Note: the PDK is modified. The flow below ran on ASAP7 with modified .lib files, in which the cells' delays, pin capacitances and power were randomly rescaled. The results are therefore not those of the original ASAP7. The other PDK files (.lef, .gds, wire RC) are unchanged.

### src/rtl/uart_rx_oversample.sv
// Oversampling UART receiver: 2-FF synchronizer, mid-bit sampling, and an output register with valid/ack.
// Optional parity checking is enabled by defining UART_RX_PARITY_EN.
module uart_rx_oversample #(
  parameter int DBIT    = 8,
  parameter int SB_TICK = 16,
  parameter int OS      = 16,
  parameter int PAR_ODD = 0
) (
  input  logic            clk,
  input  logic            reset,
  input  logic            s_tick,
  input  logic            rx,
  input  logic            rx_ack,
  output logic [DBIT-1:0] rx_dout,
  output logic            rx_valid,
  output logic            rx_done_tick,
  output logic            rx_frame_err,
  output logic            rx_overrun
`ifdef UART_RX_PARITY_EN
  ,output logic           rx_par_err
`endif
);

  localparam int SW = $clog2(OS > SB_TICK ? OS : SB_TICK);
  localparam int NW = $clog2(DBIT + 1);
  localparam logic [SW-1:0] S_HALF = SW'(OS / 2 - 1);
  localparam logic [SW-1:0] S_LAST = SW'(OS - 1);
  localparam logic [SW-1:0] S_STOP = SW'(SB_TICK - 1);
  localparam logic [NW-1:0] N_LAST = NW'(DBIT - 1);

  if (OS < 8 || (OS & (OS - 1)) != 0 || PAR_ODD < 0 || PAR_ODD > 1) begin : g_param_chk
    $error("uart_rx_oversample: OS must be a power of 2 >= 8 and PAR_ODD 0 or 1");
  end

  typedef enum logic [2:0] {
    IDLE,
    START,
    DATA,
`ifdef UART_RX_PARITY_EN
    PARITY,
`endif
    STOP
  } state_t;

  state_t          state;
  logic [1:0]      rx_sync;
  logic            rx_s;
  logic [SW-1:0]   s_cnt;
  logic [NW-1:0]   n_cnt;
  logic [DBIT-1:0] b;
  logic            brk;
  logic            take;

  assign rx_s = rx_sync[1];
  // a completed frame is accepted when the holding register is free or being drained this cycle
  assign take = !rx_valid || rx_ack;

`ifdef UART_RX_PARITY_EN
  localparam logic PAR_SENSE = (PAR_ODD != 0);
  logic p;
  logic par_calc;
  assign par_calc = (^{b, p}) ^ PAR_SENSE;
`endif

  always_ff @(posedge clk or posedge reset) begin
    if (reset) rx_sync <= 2'b11;
    else       rx_sync <= {rx_sync[0], rx};
  end

  always_ff @(posedge clk or posedge reset) begin
    if (reset) begin
      state        <= IDLE;
      s_cnt        <= '0;
      n_cnt        <= '0;
      b            <= '0;
      brk          <= 1'b0;
      rx_dout      <= '0;
      rx_valid     <= 1'b0;
      rx_done_tick <= 1'b0;
      rx_frame_err <= 1'b0;
      rx_overrun   <= 1'b0;
`ifdef UART_RX_PARITY_EN
      p            <= 1'b0;
      rx_par_err   <= 1'b0;
`endif
    end else begin
      rx_done_tick <= 1'b0;
      if (rx_ack && rx_valid) begin
        rx_valid   <= 1'b0;
        rx_overrun <= 1'b0;
      end
      case (state)
        IDLE: begin
          // after a break, wait for the line to go high before arming again
          if (brk) begin
            if (rx_s) brk <= 1'b0;
          end else if (!rx_s) begin
            s_cnt <= '0;
            state <= START;
          end
        end
        START: if (s_tick) begin
          if (s_cnt == S_HALF) begin
            if (!rx_s) begin
              s_cnt <= '0;
              n_cnt <= '0;
              state <= DATA;
            end else begin
              state <= IDLE;
            end
          end else begin
            s_cnt <= s_cnt + 1'b1;
          end
        end
        DATA: if (s_tick) begin
          if (s_cnt == S_LAST) begin
            s_cnt <= '0;
            b     <= {rx_s, b[DBIT-1:1]};
            if (n_cnt == N_LAST) begin
`ifdef UART_RX_PARITY_EN
              state <= PARITY;
`else
              state <= STOP;
`endif
            end else begin
              n_cnt <= n_cnt + 1'b1;
            end
          end else begin
            s_cnt <= s_cnt + 1'b1;
          end
        end
`ifdef UART_RX_PARITY_EN
        PARITY: if (s_tick) begin
          if (s_cnt == S_LAST) begin
            s_cnt <= '0;
            p     <= rx_s;
            state <= STOP;
          end else begin
            s_cnt <= s_cnt + 1'b1;
          end
        end
`endif
        STOP: if (s_tick) begin
          if (s_cnt == S_STOP) begin
            state        <= IDLE;
            rx_done_tick <= 1'b1;
            if (!rx_s) brk <= 1'b1;
            if (take) begin
              rx_dout      <= b;
              rx_frame_err <= !rx_s;
              rx_valid     <= 1'b1;
              rx_overrun   <= 1'b0;
`ifdef UART_RX_PARITY_EN
              rx_par_err   <= par_calc;
`endif
            end else begin
              rx_overrun <= 1'b1;
            end
          end else begin
            s_cnt <= s_cnt + 1'b1;
          end
        end
        default: state <= IDLE;
      endcase
    end
  end

endmodule

### config.mk
export PLATFORM = asap7
export DESIGN_NAME = uart_rx_oversample
export DESIGN_NICKNAME = d
export VERILOG_FILES = /design/src/rtl/uart_rx_oversample.sv
export SDC_FILE = /design/constraint.sdc
export NUM_CORES = 1
export LEC_CHECK = 0
export BUFFER_PORTS_ARGS = -buffer_cell BUFx2_ASAP7_75t_R
export CORE_MARGIN = 2
export CORE_UTILIZATION = 59
export CORNER = WC
export CTS_CLUSTER_DIAMETER = 50
export DETAILED_ROUTE_END_ITERATION = 8
export PLACE_DENSITY = 0.81
export SYNTH_ARGS = -nofsm -noshare
export SYNTH_HDL_FRONTEND = slang
export SYNTH_SLANG_ARGS = --single-unit
export WC_NLDM_LIB_FILES = /design/modified/asap7sc7p5t_AO_RVT_SS_nldm_211120.lib /design/modified/asap7sc7p5t_INVBUF_RVT_SS_nldm_220122.lib /design/modified/asap7sc7p5t_OA_RVT_SS_nldm_211120.lib /design/modified/asap7sc7p5t_SIMPLE_RVT_SS_nldm_211120.lib /design/modified/asap7sc7p5t_SEQ_RVT_SS_nldm_220123.lib
### constraint.sdc
# times in ps, capacitances in fF
create_clock -name clk -period 710 [get_ports clk]
set_input_delay 142 -clock clk [delete_from_list [all_inputs] [get_ports clk]]
set_output_delay 142 -clock clk [all_outputs]
set_load 2 [all_outputs]
### asap7_excerpts/config.mk
# Some lines of asap7/config.mk
# The design's config.mk overrides what is set with ?=.
export DONT_USE_CELLS          = *x1p*_ASAP7* *xp*_ASAP7*
export DONT_USE_CELLS          += SDF* ICG*
export MIN_ROUTING_LAYER       ?= M2
export MIN_CLK_ROUTING_LAYER   ?= M4
export MAX_ROUTING_LAYER       ?= M7
### asap7_excerpts/tech.lef
# Some lines of asap7/lef/asap7_tech_1x_201209.lef
LAYER M2
  TYPE ROUTING ;
  DIRECTION HORIZONTAL ;
  WIDTH 0.018 ;
  PITCH 0.045 0.036 ;
END M2
LAYER M3
  TYPE ROUTING ;
  DIRECTION VERTICAL ;
  PITCH 0.036 ;
  WIDTH 0.018 ;
END M3
LAYER M4
  TYPE ROUTING ;
  DIRECTION HORIZONTAL ;
  PITCH 0.048 ;
  WIDTH 0.024 ;
END M4
LAYER M5
  TYPE ROUTING ;
  DIRECTION VERTICAL ;
  PITCH 0.048 ;
  WIDTH 0.024 ;
END M5
LAYER M6
  TYPE ROUTING ;
  DIRECTION HORIZONTAL ;
  PITCH 0.064 ;
  WIDTH 0.032 ;
END M6
LAYER M7
  TYPE ROUTING ;
  DIRECTION VERTICAL ;
  PITCH 0.064 ;
  WIDTH 0.032 ;
  TYPE ROUTING ;
  DIRECTION VERTICAL ;
END M7
# Some lines of asap7/lef/asap7sc7p5t_28_R_1x_220121a.lef
SITE asap7sc7p5t
  CLASS CORE ;
  SIZE 0.054 BY 0.270 ;
END asap7sc7p5t
### asap7_excerpts/setRC.tcl
# Some lines of asap7/setRC.tcl
# kohm/um and fF/um, for estimates until the routed wires are extracted.
set_layer_rc -layer M2 -resistance 4.62311E-02 -capacitance 1.84542E-01
set_layer_rc -layer M3 -resistance 3.63251E-02 -capacitance 1.53955E-01
set_layer_rc -layer M4 -resistance 2.03083E-02 -capacitance 1.89434E-01
set_layer_rc -layer M5 -resistance 1.93005E-02 -capacitance 1.71593E-01
set_layer_rc -layer M6 -resistance 1.18619E-02 -capacitance 1.76146E-01
set_layer_rc -layer M7 -resistance 1.25311E-02 -capacitance 1.47030E-01
set_wire_rc -signal -resistance 3.23151E-02 -capacitance 1.73323E-01
set_wire_rc -clock -resistance 5.13971E-02 -capacitance 1.44549E-01
### asap7_excerpts/modified/cells.lib
/* modified .lib: these are not the original PDK's values */
/* An excerpt, not the whole library; the values are the modified ones that the flow read. Cells:
   for some kinds of gate, the type with the most instances after synthesis of run 1. It also covers
   part of the worst setup path after layout of run 1. Some of that path's arcs have their delay
   table, with only the index points near the path's slews and loads. Further tables are examples,
   with their first few index points only. Units and nominal conditions, the same in each file, are
   given once. Everything else is left out. */
/* /design/modified/asap7sc7p5t_AO_RVT_SS_nldm_211120.lib (modified) */
library (asap7sc7p5t_AO_RVT_SS_nldm_211120) {
  delay_model : table_lookup;
  capacitive_load_unit (1,ff);
  leakage_power_unit : "1pW";
  time_unit : "1ps";
  voltage_unit : "1V";
  input_threshold_pct_fall : 50;
  input_threshold_pct_rise : 50;
  nom_voltage : 0.63;
  output_threshold_pct_fall : 50;
  output_threshold_pct_rise : 50;
  slew_lower_threshold_pct_fall : 10;
  slew_lower_threshold_pct_rise : 10;
  slew_upper_threshold_pct_fall : 90;
  slew_upper_threshold_pct_rise : 90;
  lu_table_template (delay_template_7x7_x1) {
    variable_1 : input_net_transition;
    variable_2 : total_output_net_capacitance;
  }
  cell (AO21x1_ASAP7_75t_R) {
    area : 0.08748;
    pin (Y) {
      direction : output;
      function : "(A1 * A2) + (B)";
      max_capacitance : 46.08;
      timing () {
        related_pin : "A2";
        timing_sense : positive_unate;
        timing_type : combinational;
        cell_rise (delay_template_7x7_x1) {
          index_1 ("40, 80");
          index_2 ("0.72, 1.44");
          values ( \
            "36.5406, 42.0593", \
            "44.4304, 50.0536" \
          );
        }
      }
    }
    pin (A1) {
      direction : input;
      capacitance : 0.596827;
    }
    pin (A2) {
      direction : input;
      capacitance : 0.612772;
    }
    pin (B) {
      direction : input;
      capacitance : 0.613804;
    }
  }
  cell (AOI21x1_ASAP7_75t_R) {
    area : 0.11664;
    leakage_power () {
      value : 1501.28;
    }
    pin (Y) {
      direction : output;
      function : "(!A1 * !B) + (!A2 * !B)";
      max_capacitance : 23.04;
    }
    pin (A1) {
      direction : input;
      capacitance : 1.19416;
    }
    pin (A2) {
      direction : input;
      capacitance : 1.02701;
    }
    pin (B) {
      direction : input;
      capacitance : 1.23697;
    }
  }
}
/* /design/modified/asap7sc7p5t_INVBUF_RVT_SS_nldm_220122.lib (modified) */
library (asap7sc7p5t_INVBUF_RVT_SS_nldm_211120) {
  lu_table_template (delay_template_7x7_x1) {
    variable_1 : input_net_transition;
    variable_2 : total_output_net_capacitance;
  }
  cell (BUFx2_ASAP7_75t_R) {
    area : 0.0729;
    pin (Y) {
      direction : output;
      function : "A";
      max_capacitance : 92.16;
      timing () {
        related_pin : "A";
        timing_sense : positive_unate;
        timing_type : combinational;
        cell_fall (delay_template_7x7_x1) {
          index_1 ("80, 160");
          index_2 ("2.88, 5.76");
          values ( \
            "58.8536, 67.4337", \
            "74.6464, 83.6764" \
          );
        }
      }
    }
    pin (A) {
      direction : input;
      capacitance : 0.552085;
    }
  }
  cell (BUFx6f_ASAP7_75t_R) {
    area : 0.1458;
    leakage_power () {
      value : 3507.78;
    }
    pin (Y) {
      direction : output;
      function : "A";
      max_capacitance : 184.32;
    }
    pin (A) {
      direction : input;
      capacitance : 1.21997;
    }
  }
  cell (INVx1_ASAP7_75t_R) {
    area : 0.04374;
    leakage_power () {
      value : 742.516;
    }
    pin (Y) {
      direction : output;
      function : "!A";
      max_capacitance : 46.08;
      timing () {
        related_pin : "A";
        timing_sense : negative_unate;
        timing_type : combinational;
        cell_rise (delay_template_7x7_x1) {
          index_1 ("5, 10, 20");
          index_2 ("0.72, 1.44, 2.88");
          values ( \
            "12.0226, 17.6942, 28.8932", \
            "14.1637, 19.8744, 31.0862", \
            "18.4041, 24.2348, 35.4719" \
          );
        }
      }
    }
    pin (A) {
      direction : input;
      capacitance : 0.4688;
    }
  }
}
/* /design/modified/asap7sc7p5t_OA_RVT_SS_nldm_211120.lib (modified) */
library (asap7sc7p5t_OA_RVT_SS_nldm_211120) {
  lu_table_template (delay_template_7x7_x1) {
    variable_1 : input_net_transition;
    variable_2 : total_output_net_capacitance;
  }
  power_lut_template (power_template_7x7_x1) {
    variable_1 : input_transition_time;
    variable_2 : total_output_net_capacitance;
  }
  cell (OA21x2_ASAP7_75t_R) {
    area : 0.10206;
    leakage_power () {
      value : 1871.76;
    }
    pin (Y) {
      direction : output;
      function : "(A1 * B) + (A2 * B)";
      max_capacitance : 92.16;
      internal_power () {
        related_pin : "B";
        when : "(!A1 * A2)";
        rise_power (power_template_7x7_x1) {
          index_1 ("5, 10, 20");
          index_2 ("1.44, 2.88");
          values ( \
            "0.136277, 0.142264", \
            "0.134371, 0.140146", \
            "0.13115, 0.13638" \
          );
        }
      }
    }
    pin (A1) {
      direction : input;
      capacitance : 0.538655;
    }
    pin (A2) {
      direction : input;
      capacitance : 0.57007;
    }
    pin (B) {
      direction : input;
      capacitance : 0.558188;
    }
  }
  cell (OAI21x1_ASAP7_75t_R) {
    area : 0.11664;
    pin (Y) {
      direction : output;
      function : "(!A1 * !A2) + (!B)";
      max_capacitance : 46.08;
      timing () {
        related_pin : "A2";
        timing_sense : negative_unate;
        timing_type : combinational;
        cell_fall (delay_template_7x7_x1) {
          index_1 ("40, 80, 160");
          index_2 ("0.72, 1.44, 2.88, 5.76");
          values ( \
            "23.418, 28.1841, 36.9363, 52.7666", \
            "30.5467, 36.7538, 47.3128, 65.3443", \
            "40.0283, 48.5179, 62.5853, 85.2481" \
          );
        }
      }
    }
    pin (A1) {
      direction : input;
      capacitance : 1.07965;
    }
    pin (A2) {
      direction : input;
      capacitance : 0.918085;
    }
    pin (B) {
      direction : input;
      capacitance : 1.22594;
    }
  }
}
/* /design/modified/asap7sc7p5t_SIMPLE_RVT_SS_nldm_211120.lib (modified) */
library (asap7sc7p5t_SIMPLE_RVT_SS_nldm_211120) {
  lu_table_template (delay_template_7x7_x1) {
    variable_1 : input_net_transition;
    variable_2 : total_output_net_capacitance;
  }
  power_lut_template (power_template_7x7_x1) {
    variable_1 : input_transition_time;
    variable_2 : total_output_net_capacitance;
  }
  cell (AND2x2_ASAP7_75t_R) {
    area : 0.08748;
    leakage_power () {
      value : 1987.44;
    }
    pin (Y) {
      direction : output;
      function : "(A * B)";
      max_capacitance : 92.16;
      timing () {
        related_pin : "A";
        timing_sense : positive_unate;
        timing_type : combinational;
        cell_rise (delay_template_7x7_x1) {
          index_1 ("5, 10, 20");
          index_2 ("1.44, 2.88");
          values ( \
            "25.7818, 30.9513", \
            "27.081, 32.2479", \
            "29.4677, 34.6186" \
          );
        }
      }
    }
    pin (A) {
      direction : input;
      capacitance : 0.375897;
    }
    pin (B) {
      direction : input;
      capacitance : 0.411926;
    }
  }
  cell (NAND2x1_ASAP7_75t_R) {
    area : 0.08748;
    leakage_power () {
      value : 989.303;
    }
    pin (Y) {
      direction : output;
      function : "(!A) + (!B)";
      max_capacitance : 46.08;
      timing () {
        related_pin : "A";
        timing_sense : negative_unate;
        timing_type : combinational;
        cell_rise (delay_template_7x7_x1) {
          index_1 ("20, 40, 80");
          index_2 ("2.88, 5.76, 11.52");
          values ( \
            "37.2945, 57.3855, 97.2102", \
            "45.4868, 65.181, 105.123", \
            "60.8292, 81.7426, 121.806" \
          );
        }
      }
      internal_power () {
        related_pin : "B";
        rise_power (power_template_7x7_x1) {
          index_1 ("5, 10, 20");
          index_2 ("0.72, 1.44, 2.88");
          values ( \
            "0.198188, 0.204387, 0.208896", \
            "0.190048, 0.19781, 0.203186", \
            "0.183727, 0.187914, 0.195752" \
          );
        }
      }
    }
    pin (A) {
      direction : input;
      capacitance : 0.767666;
    }
    pin (B) {
      direction : input;
      capacitance : 0.767289;
    }
  }
  cell (NOR2x1_ASAP7_75t_R) {
    area : 0.08748;
    leakage_power () {
      value : 811.518;
    }
    pin (Y) {
      direction : output;
      function : "(!A * !B)";
      max_capacitance : 46.08;
      timing () {
        related_pin : "A";
        timing_sense : negative_unate;
        timing_type : combinational;
        cell_rise (delay_template_7x7_x1) {
          index_1 ("5, 10");
          index_2 ("0.72, 1.44");
          values ( \
            "14.9208, 19.8964", \
            "16.6672, 21.6797" \
          );
        }
      }
    }
    pin (A) {
      direction : input;
      capacitance : 0.761566;
    }
    pin (B) {
      direction : input;
      capacitance : 0.77408;
    }
  }
  cell (OR3x1_ASAP7_75t_R) {
    area : 0.08748;
    leakage_power () {
      value : 877.27;
    }
    pin (Y) {
      direction : output;
      function : "(A) + (B) + (C)";
      max_capacitance : 46.08;
      timing () {
        related_pin : "A";
        timing_sense : positive_unate;
        timing_type : combinational;
        cell_rise (delay_template_7x7_x1) {
          index_1 ("5, 10, 20");
          index_2 ("0.72, 1.44");
          values ( \
            "27.9137, 34.9852", \
            "30.4442, 37.5505", \
            "35.4908, 42.5594" \
          );
        }
      }
    }
    pin (A) {
      direction : input;
      capacitance : 0.46131;
    }
    pin (B) {
      direction : input;
      capacitance : 0.429159;
    }
    pin (C) {
      direction : input;
      capacitance : 0.429596;
    }
  }
  cell (TIEHIx1_ASAP7_75t_R) {
    area : 0.04374;
    leakage_power () {
      value : 1.03824;
    }
    pin (H) {
      direction : output;
      function : "1";
    }
  }
}
/* /design/modified/asap7sc7p5t_SEQ_RVT_SS_nldm_220123.lib (modified) */
library (asap7sc7p5t_SEQ_RVT_SS_nldm_220123) {
  lu_table_template (delay_template_7x7) {
    variable_1 : input_net_transition;
    variable_2 : total_output_net_capacitance;
  }
  power_lut_template (passive_power_template_7x1) {
    variable_1 : input_transition_time;
  }
  cell (DFFASRHQNx1_ASAP7_75t_R) {
    area : 0.37908;
    leakage_power () {
      value : 2562.81;
    }
    pin (QN) {
      direction : output;
      function : "IQN";
      max_capacitance : 46.08;
      timing () {
        related_pin : "CLK";
        timing_sense : non_unate;
        timing_type : rising_edge;
        cell_fall (delay_template_7x7) {
          index_1 ("40, 80");
          index_2 ("2.88, 5.76");
          values ( \
            "190.809, 224.48", \
            "208.936, 242.641" \
          );
        }
      }
    }
    pin (CLK) {
      direction : input;
      capacitance : 0.360205;
      internal_power () {
        when : "(!D * !RESETN * !SETN * !QN)";
        rise_power (passive_power_template_7x1) {
          index_1 ("5, 10, 20");
          values ( \
            "0.220759, 0.219124, 0.216534" \
          );
        }
      }
    }
    pin (D) {
      direction : input;
      capacitance : 0.438083;
    }
    pin (RESETN) {
      direction : input;
      capacitance : 0.584341;
    }
    pin (SETN) {
      direction : input;
      capacitance : 0.85192;
    }
    ff (IQN,IQNN) {
      clear : "!SETN";
      clocked_on : "CLK";
      next_state : "!D";
      preset : "!RESETN";
    }
  }
}
# results with the modified .lib
=== Word level (Yosys, flattened, before mapping) ===
Cells that the tools add are included.

* Mux-type cells: 46
* Reduce and logical (&&, ||, !) cells: 14
* Equal/unequal tests: 19
* Add/sub/neg operators: 2

{| class="wikitable"
|+ Operators with widths
! kind !! number
|-
| two-way mux 4 bit || 14
|-
| two-way mux 3 bit || 9
|-
| inequality test 2 bit, second input constant || 13
|-
| two-way mux 1 bit || 18
|-
| case mux 4 bit (4 select lines) || 1
|-
| case mux 3 bit (4 select lines) || 1
|-
| AND reduction 9 bit || 1
|-
| adder 4 x 1 -> 4 bit, second input constant || 2
|-
| == test 4 x 3 -> 1 bit, second input constant || 2
|-
| case mux 4 bit (2 select lines) || 1
|-
| AND reduction 4 bit || 2
|-
| AND reduction 7 bit || 1
|-
| == test 3 x 2 -> 1 bit, second input constant || 2
|-
| AND reduction 6 bit || 1
|-
| == test 4 bit, second input constant || 1
|-
| nonzero test 2 bit || 2
|-
| nonzero test 4 bit || 1
|-
| == test 3 x 1 -> 1 bit, second input constant || 1
|-
| zero test 3 bit || 1
|-
| AND reduction 3 bit || 1
|-
| zero test 1 bit || 2
|-
| two-way mux 2 bit || 1
|-
| case mux 1 bit (2 select lines) || 1
|-
| logical AND 1 bit || 1
|-
| logical OR 1 bit || 1
|}

* Bits in registers: 34
* Output and inout bits: 12

=== Depth between registers and ports, before layout ===
Gate-level depths: netlist of run 1.

* Word-level depth: 6
* Gate-level depth with buffers: 8
* Gate-level depth less buffers: 5

=== Worst setup path before layout of run 1 ===
Ideal clock, no wire load.

* Path kind: register -> register
* From: reg s_cnt[0]
* To: reg rx_dout[4]
* Path slack: 197.2 ps
* Data required time: 652.4 ps
* Data arrival time: 455.2 ps
* Cell stages (with the launch flop): 9
* Path through: DFFASRHQNx1 NOR3x2 AND4x1 BUFx6f OA21x2 BUFx6f BUFx12f NAND2x2 OA21x2

* Cells in the longest elaborated chain, start to end: 2

{| class="wikitable"
|+ Ends and longest elaborated chain
! item !! RTL line !! RTL
|-
| start: declaration || 48 || <nowiki>logic [SW-1:0] s_cnt;</nowiki>
|-
| start signal: assignment || 112 || <nowiki>s_cnt <= s_cnt + 1'b1;</nowiki>
|-
| start signal: assignment || 129 || <nowiki>s_cnt <= s_cnt + 1'b1;</nowiki>
|-
| start signal: assignment || 160 || <nowiki>s_cnt <= s_cnt + 1'b1;</nowiki>
|-
| == test 4 bit || 144 || <nowiki>if (s_cnt == S_STOP) begin</nowiki>
|-
| AND reduction 4 bit (no line) || n/a ||
|-
| end signal: assignment || 77 || <nowiki>rx_dout <= '0;</nowiki>
|-
| end signal: assignment || 149 || <nowiki>rx_dout <= b;</nowiki>
|-
| end: declaration || 14 || <nowiki>output logic [DBIT-1:0] rx_dout,</nowiki>
|}

Every way passes these cells.
A chain may end at the register's enable or synchronous reset.

=== Worst setup path after layout of run 1 ===
* From: reg state[1]
* To: reg s_cnt[0]

* Cells in the longest elaborated chain, start to end: 3
* Elaborated cells between the ends (all ways): 12
* Those cells by class: eq/ne: 8; mux: 1; reduce/logical: 3

{| class="wikitable"
|+ Ends and longest elaborated chain
! item !! RTL line !! RTL
|-
| start: declaration || 45 || <nowiki>state_t state;</nowiki>
|-
| start signal: assignment || 72 || <nowiki>state <= IDLE;</nowiki>
|-
| start signal: assignment || 99 || <nowiki>state <= START;</nowiki>
|-
| start signal: assignment || 107 || <nowiki>state <= DATA;</nowiki>
|-
| == test 3 x 2 -> 1 bit (tied with other cells) || 92 || <nowiki>case (state)</nowiki>
|-
| nonzero test 4 bit (no line) / inequality test 2 bit (equally long branches) || n/a ||
|-
| AND reduction 6 bit (no line) || n/a ||
|}

Several ways; a longest one is shown, not always the timed one.

=== The excerpt's cells in the synthesized netlist of run 1 ===
{| class="wikitable"
|+ Instances and area
! library cell !! number !! area (µm²)
|-
| DFFASRHQNx1 || 33 || 12.510
|-
| INVx1 || 24 || 1.050
|-
| NAND2x1 || 19 || 1.662
|-
| OA21x2 || 15 || 1.531
|-
| AOI21x1 || 11 || 1.283
|-
| AO21x1 || 11 || 0.962
|-
| AND2x2 || 10 || 0.875
|-
| OAI21x1 || 3 || 0.350
|-
| NOR2x1 || 3 || 0.262
|-
| BUFx6f || 2 || 0.292
|-
| OR3x1 || 2 || 0.175
|-
| TIEHIx1 || 1 || 0.044
|-
| other types (17) || 29 || 3.601
|-
| all cells || 163 || 24.596
|}

=== Worst setup path after layout of run 1, arc by arc ===
With extracted wires. A load is pins plus wire; the timer also models wire resistance, so a delay can differ from the table's value at that load.

* Path kind: register -> register
* Clock arrival at the launching flip-flop: 77.6 ps

{| class="wikitable"
|+ Arc by arc
! library cell !! timing arc !! transitions !! wire delay to the input (ps) !! input slew (ps) !! fanout !! output load (fF) !! arc delay (ps)
|-
| DFFASRHQNx1 || CLK to QN || rise to fall || 0.0 || 43.3 || 7 || 5.02 || 217.0
|-
| BUFx2 || A to Y || fall to fall || 0.3 || 137.0 || 7 || 5.63 || 78.4
|-
| NAND2x1 || A to Y || fall to rise || 0.3 || 41.9 || 7 || 5.19 || 61.7
|-
| OAI21x1 || A2 to Y || rise to fall || 0.5 || 117.2 || 1 || 1.49 || 42.6
|-
| AOI21x1 || B to Y || fall to rise || 0.2 || 47.1 || 5 || 3.87 || 50.5
|-
| AO21x1 || A2 to Y || rise to rise || 0.5 || 75.0 || 1 || 0.78 || 43.9
|-
| OA21x2 || B to Y || rise to rise || 0.1 || 21.4 || 1 || 0.59 || 39.8
|}

* Data arrival time: 613.4 ps
* Data required time: 743.7 ps
* Path slack: 130.3 ps

# results with the modified .lib
==> flow_summary.toml, run 1 <==
[run_status]
outcome = "finished, final reports clean"

[sta]
hold_ws_ps = 42.0
timing.final.crit_period_ps = 580
setup_ws_ps = 130
hold_viol = 0
slew-limit-headroom_pct = 30.7
fin_skew_ps = 7.93
drv_slew = 0
tightest_slew_ps = 222
setup_violations = 0
fin_setup_tns_ps = 0
fin_crit_sh_pct = 81.6
max_freq_mhz = 1730
rsz0062_at_grt = "false"

[placed_design]
dp.cells = 254
io_buffer_count = 16
globalplace.congestion = 0.521
dp.final_hpwl_um = 305
place_ws_ps = 144
placedInstanceArea_um2 = 27.9

[final_layout]
antenna_cells = 0
finalInstanceArea_um2 = 28.6
instances_no_fill = 262
drive_gt1_share_pct = 26.9
syn_to_final_growth_pct = 16.2
fillers = 189
fin_nets = 220
final_util_pct = 72.2

[detailed_routing]
drt_iter0_markers = 33
vias = 1618
drt-total-wl_um = 392
dr.pass1.iters = 2
drc = 0
detail-route-antenna-nets = 0
wire_per_inst_um = 1.50
post_drt_via_cell_ratio = 6.18

[power]
p_seq_share_pct = 43.8
power_frac_clock_pct = 15.0
intPower_uw = 95.1
swShare_pct = 36.0
comb_power_share_pct = 41.2
p_per_area_nw_per_um2 = 5210
p_switching_uw = 53.6
leakage_nw = 197
fin_total_pwr_uw = 149
ir_drop_mv = 1.79

[clock_tree]
h-tree-depth = 2
cts_tree = "built"
clk_pin_slew_ps = 43
holdBufCountCts = 0
cts_root_buf = "BUFx2"
cts_buffers = 5
cts-resized-gates = 0
clockBufferDepth = 2
postCtsSetupBuffers = 0
cts.sinks = 33
clk_latency_ps = 79

[die]
start_util_pct = 62.2
dieArea_um2 = 109
fp.dieW_um = 10.5
row_count = 23
ios = 17
core_um2 = 39.6
chipHeight_um = 10.5

[critical_path]
arrival_ps = 613
worstPathMaxFanout = 7
end_kind = "flop"
worst_r2r_path_depth = 6
cp_data_required_time_ps = 744
crit_type = "reg2reg"
startpoint_type = "flop"

[synthesis]
synth.area.top_cells = "DFFASRHQNx1 51%, NAND2x1 6.8%, OA21x2 6.2%"
yosysWarnings = 1
synth_compound_area_share_pct = 21.6
syn_area_um2 = 24.6
synthAdderAreaFrac_pct = 0
synth-seq-cells = 33
synth_commonest_cells = "33 x DFFASRHQNx1, 24 x INVx1, 19 x NAND2x1, 15 x OA21x2"
synth_xor_area_share_pct = 0
yosysTopAreaCell = "DFFASRHQNx1"
synth_seq_area_share_pct = 50.9
async_flop_share_pct = 100
synth_top_cell_area_share_pct = 50.9
yosysUniqueCellTypes = 29
syn-instance-count = 163
post-synth-top-count-cell = "DFFASRHQNx1"
synthSimpleGateAreaFrac_pct = 19.9
avgSynthCellArea_um2 = 0.151
synth_comb_area_leader = "compound AO/OA/AOI/OAI gates"
postSynth.topFlopCell = "DFFASRHQNx1"

[global_route]
grt_start_max_net_pins = 34
grt_pass1_vias = 1481
grt_usage_pct = 4.59
grt_pass1_wl_um = 657
grt_overflow = 0

[hold_path]
hold_class = "in2reg"
whs_path_depth = 1

[job]
drv_cap = 0
[metal layers]
| metal | vias up | wire length [um] | GRT usage [%] |
|---|---|---|---|
| M1 | 611 | - | - |
| M2 | 901 | 134 | 8.73 |
| M3 | 91 | 212 | 9.95 |
| M4 | 15 | 35 | 2.15 |
| M5 | 0 | 10 | 1.42 |
| M6 | 0 | 0 | 0 |
| M7 | - | 0 | 0 |
[final timing paths]
path / start / slack (ps) / to
worst max-delay path: state[1] / 130 / s_cnt[0]
worst min register to register: rx_sync[0] / 109 / rx_sync[1]
worst min-delay path: rx / 42 / rx_sync[0]
worst max register to register: state[1] / 130 / s_cnt[0]
max in group asynchronous: reset / 481 / rx_sync[0]
min in group asynchronous: reset / 72 / rx_dout[7]
[cell usage in the layout (no fill, tap or decap)]
master / instances
BUFx4f: 2
AND3x1: 6
AO21x1: 11
INVx1: 24
AO221x1: 1
BUFx2: 23
AO21x2: 1
NAND3x1: 2
TIEHIx1: 33
OR5x1: 1
OR3x1: 2
DFFASRHQNx1: 33
NAND2x1: 19
AND5x1: 1
OAI21x1: 3
AND4x1: 3
OAI22x1: 2
INVx2: 2
AOI21x1: 11
OR4x1: 1
AOI211x1: 1
AND2x2: 10
NOR2x1: 3
AO32x1: 1
OA21x2: 15
NOR3x2: 1
NAND2x2: 1
OA211x2: 3
[power by group through the flow]
stage               logic [mW]  registers, mW  clock network (mW)
floorplan               0.0522         0.0637                   0
global placement        0.0598         0.0658                   0
detailed placement      0.0612         0.0664                   0
CTS                     0.0616         0.0651              0.0226
global route            0.0646         0.0661              0.0241
finish                  0.0613         0.0651              0.0224
[cell type report]
cell class	instances	area [um^2]	area share, %
Sequential cell	33	12.5	43.8
Multi-Input combinational cell	99	10.2	35.7
Tie cell	33	1.44	5.05
Tap cell	46	1.34	4.69
Timing Repair Buffer	18	1.31	4.59
Inverter	25	1.12	3.93
Clock buffer	7	0.598	2.09
Clock inverter	1	0.0437	0.153
[state kept, by name, indices dropped and copies added, names as in the netlist, 2 cells and up]
register	cells
b	8
n_cnt	4
rx_dout	8
rx_sync	2
s_cnt	4
state	2
[cell families after synthesis]
| family | count (synthesis) |
|---|---|
| buffers and inverters | 30 |
| AO/OA/AOI/OAI | 49 |
| flip-flops | 33 |
| AND/OR/NAND/NOR | 50 |
| other | 1 |
[critical path: stages, from the launching register on]
cell	delay [ps]
DFFASRHQNx1	217
BUFx2	78
NAND2x1	62
OAI21x1	43
AOI21x1	51
AO21x1	44
OA21x2	40
Note: power is estimated with default switching activity, not from simulation.
==> run 2: changes to the inputs <==
==> constraint.sdc (replaced) <==
# times in ps, capacitances in fF
create_clock -name clk -period 560 [get_ports clk]
set_input_delay 112 -clock clk [delete_from_list [all_inputs] [get_ports clk]]
set_output_delay 112 -clock clk [all_outputs]
set_load 2 [all_outputs]
# results with the modified .lib
==> flow_summary.toml, run 2 (synthesis results as in run 1) <==
[final_layout]
instances_no_fill = 271
syn_to_final_growth_pct = 18.6
final_util_pct = 73.7
antenna_cells = 0
layout_common_cells = "33 x DFFASRHQNx1, 33 x TIEHIx1, 32 x BUFx2, 24 x INVx1, 19 x NAND2x1"
fin_nets = 229
finalInstanceArea_um2 = 29.2
drive_gt1_share_pct = 29.8
reg_top3 = "b (8), rx_dout (8)"
fillers = 208

[detailed_routing]
m2Wirelength_um = 143
wl_m4_um = 30
post_drt_via_cell_ratio = 5.94
dr.pass1.iters = 4
drt-total-wl_um = 393
wire_per_inst_um = 1.45
detail-route-antenna-nets = 0
vias = 1611
route.m3.wl_um = 213
drt_iter0_markers = 65
drc = 0

[clock_tree]
cts-resized-gates = 0
cts.sinks = 33
clk_latency_ps = 78
clk_pin_slew_ps = 43
clockBufferDepth = 2
h-tree-depth = 2
cts_tree = "built"
cts_root_buf = "BUFx2"
cts_buffers = 5
postCtsSetupBuffers = 0
holdBufCountCts = 0

[sta]
hold_viol = 0
rsz0062_at_grt = "false"
fin_skew_ps = 7.33
fin_setup_tns_ps = 0
timing.final.crit_period_ps = 545
fin_crit_sh_pct = 97.3
tightest_slew_ps = 139
setup_violations = 0
max_freq_mhz = 1840
slew-limit-headroom_pct = 56.5
drv_slew = 0
setup_ws_ps = 15.3

[hold_path]
hold_class = "in2reg"

[global_route]
grt_usage_pct = 4.71
grt_start_max_net_pins = 22
grt_overflow = 0
grt_pass1_vias = 1569
grt_pass1_wl_um = 692

[critical_path]
worstReg2RegStart = "state[1]"
worstPathMaxFanout = 9
ff2ff_setup_slack_ps = 15
worst_r2r_path_depth = 6
crit_type = "reg2reg"
arrival_ps = 579
crit_start = "state[1]"
startpoint_type = "flop"
cp_data_required_time_ps = 594
end_kind = "flop"
crit-reg2reg-capture = "s_cnt[0]"
endpoint = "s_cnt[0]"

[die]
fp.dieW_um = 10.5
row_count = 23
ios = 17
chipHeight_um = 10.5
dieArea_um2 = 109
core_um2 = 39.6
start_util_pct = 62.2

[power]
leakage_nw = 203
ir_drop_mv = 2.46
p_per_area_nw_per_um2 = 6530

[placed_design]
dp.cells = 262
io_buffer_count = 16
placedInstanceArea_um2 = 28.5
globalplace.congestion = 0.512
place_ws_ps = 24.5
dp.final_hpwl_um = 307

[run_status]
outcome = "finished, final reports clean"

[job]
drv_cap = 0
-- run 2: cell count changes in the layout (fill, tap and decap cells not counted) --
cell | before | now
BUFx4f | 2 | 0
INVx3 | 0 | 1
BUFx2 | 23 | 32
BUFx3 | 0 | 1
-- run 2: layer usage --
layer	track usage, %	share of wire, %	vias up
M2	9.83	36	882
M6	0	0	0
M3	10.1	54	85
M5	1.01	1.5	0
M7	0	0	-
M4	1.75	7.6	15
M1	-	-	629
-- run 2: how the worst min path moves through the flow --
stage,start,to,slack [ps],cells after the start
5_1_grt,rx,rx_sync[0],3,1
4_1_cts,rx,rx_sync[0],11,1
6_report,rx,rx_sync[0],13,1
3_3_place_gp,rx,rx_sync[0],110,1
2_1_floorplan,rx,rx_sync[0],81,0
3_5_place_dp,rx,rx_sync[0],110,1
-- run 2: cell type report --
cell class	count	area [um^2]	share of cell area, %
clock buffer	6	0.452	1.55
clock inverter	2	0.117	0.400
inverter	25	1.12	3.85
multi-input combinational	99	10.2	35.0
sequential	33	12.5	42.9
tap	46	1.34	4.60
tie	33	1.44	4.95
timing repair buffer	27	1.97	6.75
-- run 2: through the flow --
| step | hold WS (ps) | power, mW |
|---|---|---|
| floorplan | 81.1 | 0.147 |
| global placement | 110 | 0.163 |
| detailed placement | 110 | 0.165 |
| CTS | 11.1 | 0.190 |
| global route | 2.84 | 0.198 |
| finish | 12.9 | 0.190 |
-- run 2: critical path, stage by stage, from the launching register on --
cell and delay, ps:
DFFASRHQNx1 195, BUFx2 75, NAND2x1 63, OAI21x1 38, AOI21x1 49, AO21x1 42
OA21x2 39
-- run 2: power breakdown --
group | total, mW | switching [mW] | internal, mW
Combinational | 0.0868 | 0.0442 | 0.0425
Sequential | 0.0777 | 0.00919 | 0.0685
Clock | 0.0258 | 0.0156 | 0.0102
==> run 3: changes to the inputs <==
--- a/config.mk
+++ b/config.mk
@@ -6,12 +6,15 @@
 export NUM_CORES = 1
 export LEC_CHECK = 0
 export BUFFER_PORTS_ARGS = -buffer_cell BUFx2_ASAP7_75t_R
+export CELL_PAD_IN_SITES_DETAIL_PLACEMENT = 0
+export CELL_PAD_IN_SITES_GLOBAL_PLACEMENT = 1
 export CORE_MARGIN = 2
-export CORE_UTILIZATION = 59
+export CORE_UTILIZATION = 48
 export CORNER = WC
 export CTS_CLUSTER_DIAMETER = 50
 export DETAILED_ROUTE_END_ITERATION = 8
-export PLACE_DENSITY = 0.81
+export PLACE_DENSITY_LB_ADDON = 0.1
+export REMOVE_ABC_BUFFERS = 1
 export SYNTH_ARGS = -nofsm -noshare
 export SYNTH_HDL_FRONTEND = slang
 export SYNTH_SLANG_ARGS = --single-unit
# results with the modified .lib
==> flow_summary.toml, run 3 (synthesis results as in run 1) <==
[final_layout]
drive_gt1_share_pct = 30.2
instances_no_fill = 275
fin_nets = 229
finalInstanceArea_um2 = 29.5
reg_top3 = "b (8), rx_dout (8)"
fillers = 268
antenna_cells = 0
syn_to_final_growth_pct = 19.8
layout_common_cells = "33 x DFFASRHQNx1, 33 x TIEHIx1, 31 x BUFx2, 23 x INVx1, 19 x NAND2x1"

[detailed_routing]
dr.pass1.iters = 2
drt_iter0_markers = 58
vias = 1645
detail-route-antenna-nets = 0
post_drt_via_cell_ratio = 5.98
wire_per_inst_um = 1.55
m2Wirelength_um = 159
route.m3.wl_um = 225
drt-total-wl_um = 425
drc = 0
wl_m4_um = 34

[placed_design]
placedInstanceArea_um2 = 28.7
dp.cells = 266
dp.final_hpwl_um = 320
io_buffer_count = 16
globalplace.congestion = 0.523

[sta]
fin_skew_ps = 8.48
drv_slew = 0
fin_setup_tns_ps = 0
hold_ws_ps = 16.4
slew-limit-headroom_pct = 53.1
tightest_slew_ps = 150
max_freq_mhz = 1860
rsz0062_at_grt = "false"
hold_viol = 0
setup_violations = 0
timing.final.crit_period_ps = 537
fin_crit_sh_pct = 95.9

[critical_path]
crit-reg2reg-capture = "s_cnt[0]"
arrival_ps = 577
ff2ff_setup_slack_ps = 23
crit_type = "reg2reg"
worstReg2RegStart = "state[0]"
startpoint_type = "flop"
worst_r2r_path_depth = 6
end_kind = "flop"
cp_data_required_time_ps = 600
worstPathMaxFanout = 8

[die]
ios = 17
start_util_pct = 51.5
chipHeight_um = 11.2
core_um2 = 47.7
fp.dieW_um = 11.2
dieArea_um2 = 125
row_count = 25

[clock_tree]
cts_root_buf = "BUFx2"
cts.sinks = 33
cts_tree = "built"
clk_latency_ps = 81
h-tree-depth = 2
clk_pin_slew_ps = 51
clockBufferDepth = 2
postCtsSetupBuffers = 0
cts_buffers = 5

[power]
ir_drop_mv = 1.28
p_per_area_nw_per_um2 = 6630
leakage_nw = 206

[global_route]
grt_usage_pct = 4.49
grt_pass1_vias = 1540
grt_pass1_wl_um = 728
grt_start_max_net_pins = 19
grt_overflow = 0

[job]
drv_cap = 0

[run_status]
outcome = "finished, final reports clean"

[hold_path]
hold_class = "in2async"
[run 3: through the flow]
step / worst slack (ps) / utilization [%] / total power, mW
floorplan: -39.9 / - / 0.145
global placement: 35.5 / 60.1 / 0.165
detailed placement: 33.3 / 60.1 / 0.166
CTS: 26.8 / 61.6 / 0.196
global route: 7.29 / 61.7 / 0.203
finish: 23.1 / 61.7 / 0.195
[run 3: how the worst max path moves through the flow]
stage	from	to	cells after the start	slack [ps]
2_1_floorplan	state[1]	n_cnt[1]	5	-40
3_3_place_gp	state[1]	rx_dout[5]	5	35
3_5_place_dp	state[1]	rx_dout[3]	5	33
4_1_cts	state[1]	rx_dout[0]	5	27
5_1_grt	state[0]	s_cnt[0]	6	7
6_report	state[0]	s_cnt[0]	6	23
[run 3: repair_timing]
item,CTS,global route
endpoints found under the hold margin,0,1
hold buffers,0,1
gates resized for setup,0,0
[run 3: where the power goes]
group / total [mW] / switching (mW) / internal [mW]
Sequential: 0.0774 / 0.00885 / 0.0685
Combinational: 0.0875 / 0.0444 / 0.0429
Clock: 0.0306 / 0.0173 / 0.0132
[run 3: per-layer routing]
metal / up-vias / GRT usage (%) / part of all wire (%)
M4: 15 / 1.56 / 8.0
M2: 924 / 9.63 / 37
M7: - / 0 / 0
M6: 0 / 0 / 0
M5: 0 / 1.13 / 1.4
M3: 77 / 9.34 / 53
M1: 629 / - / -
[run 3: final cells by class]
type	instances	area (um^2)	area share, %
clock buffer	7	0.598	2.03
clock inverter	1	0.0875	0.297
inverter	25	1.12	3.81
multi-input combinational	99	10.2	34.6
sequential	33	12.5	42.5
tap	50	1.46	4.95
tie	33	1.44	4.90
timing repair buffer	27	2.04	6.93
[run 3: critical path, stage by stage, from the launching register on]
cell and delay (ps):
DFFASRHQNx1 196, BUFx2 73, NAND2x1 57, OAI21x1 37
AOI21x1 50, AO21x1 43, OA21x2 39
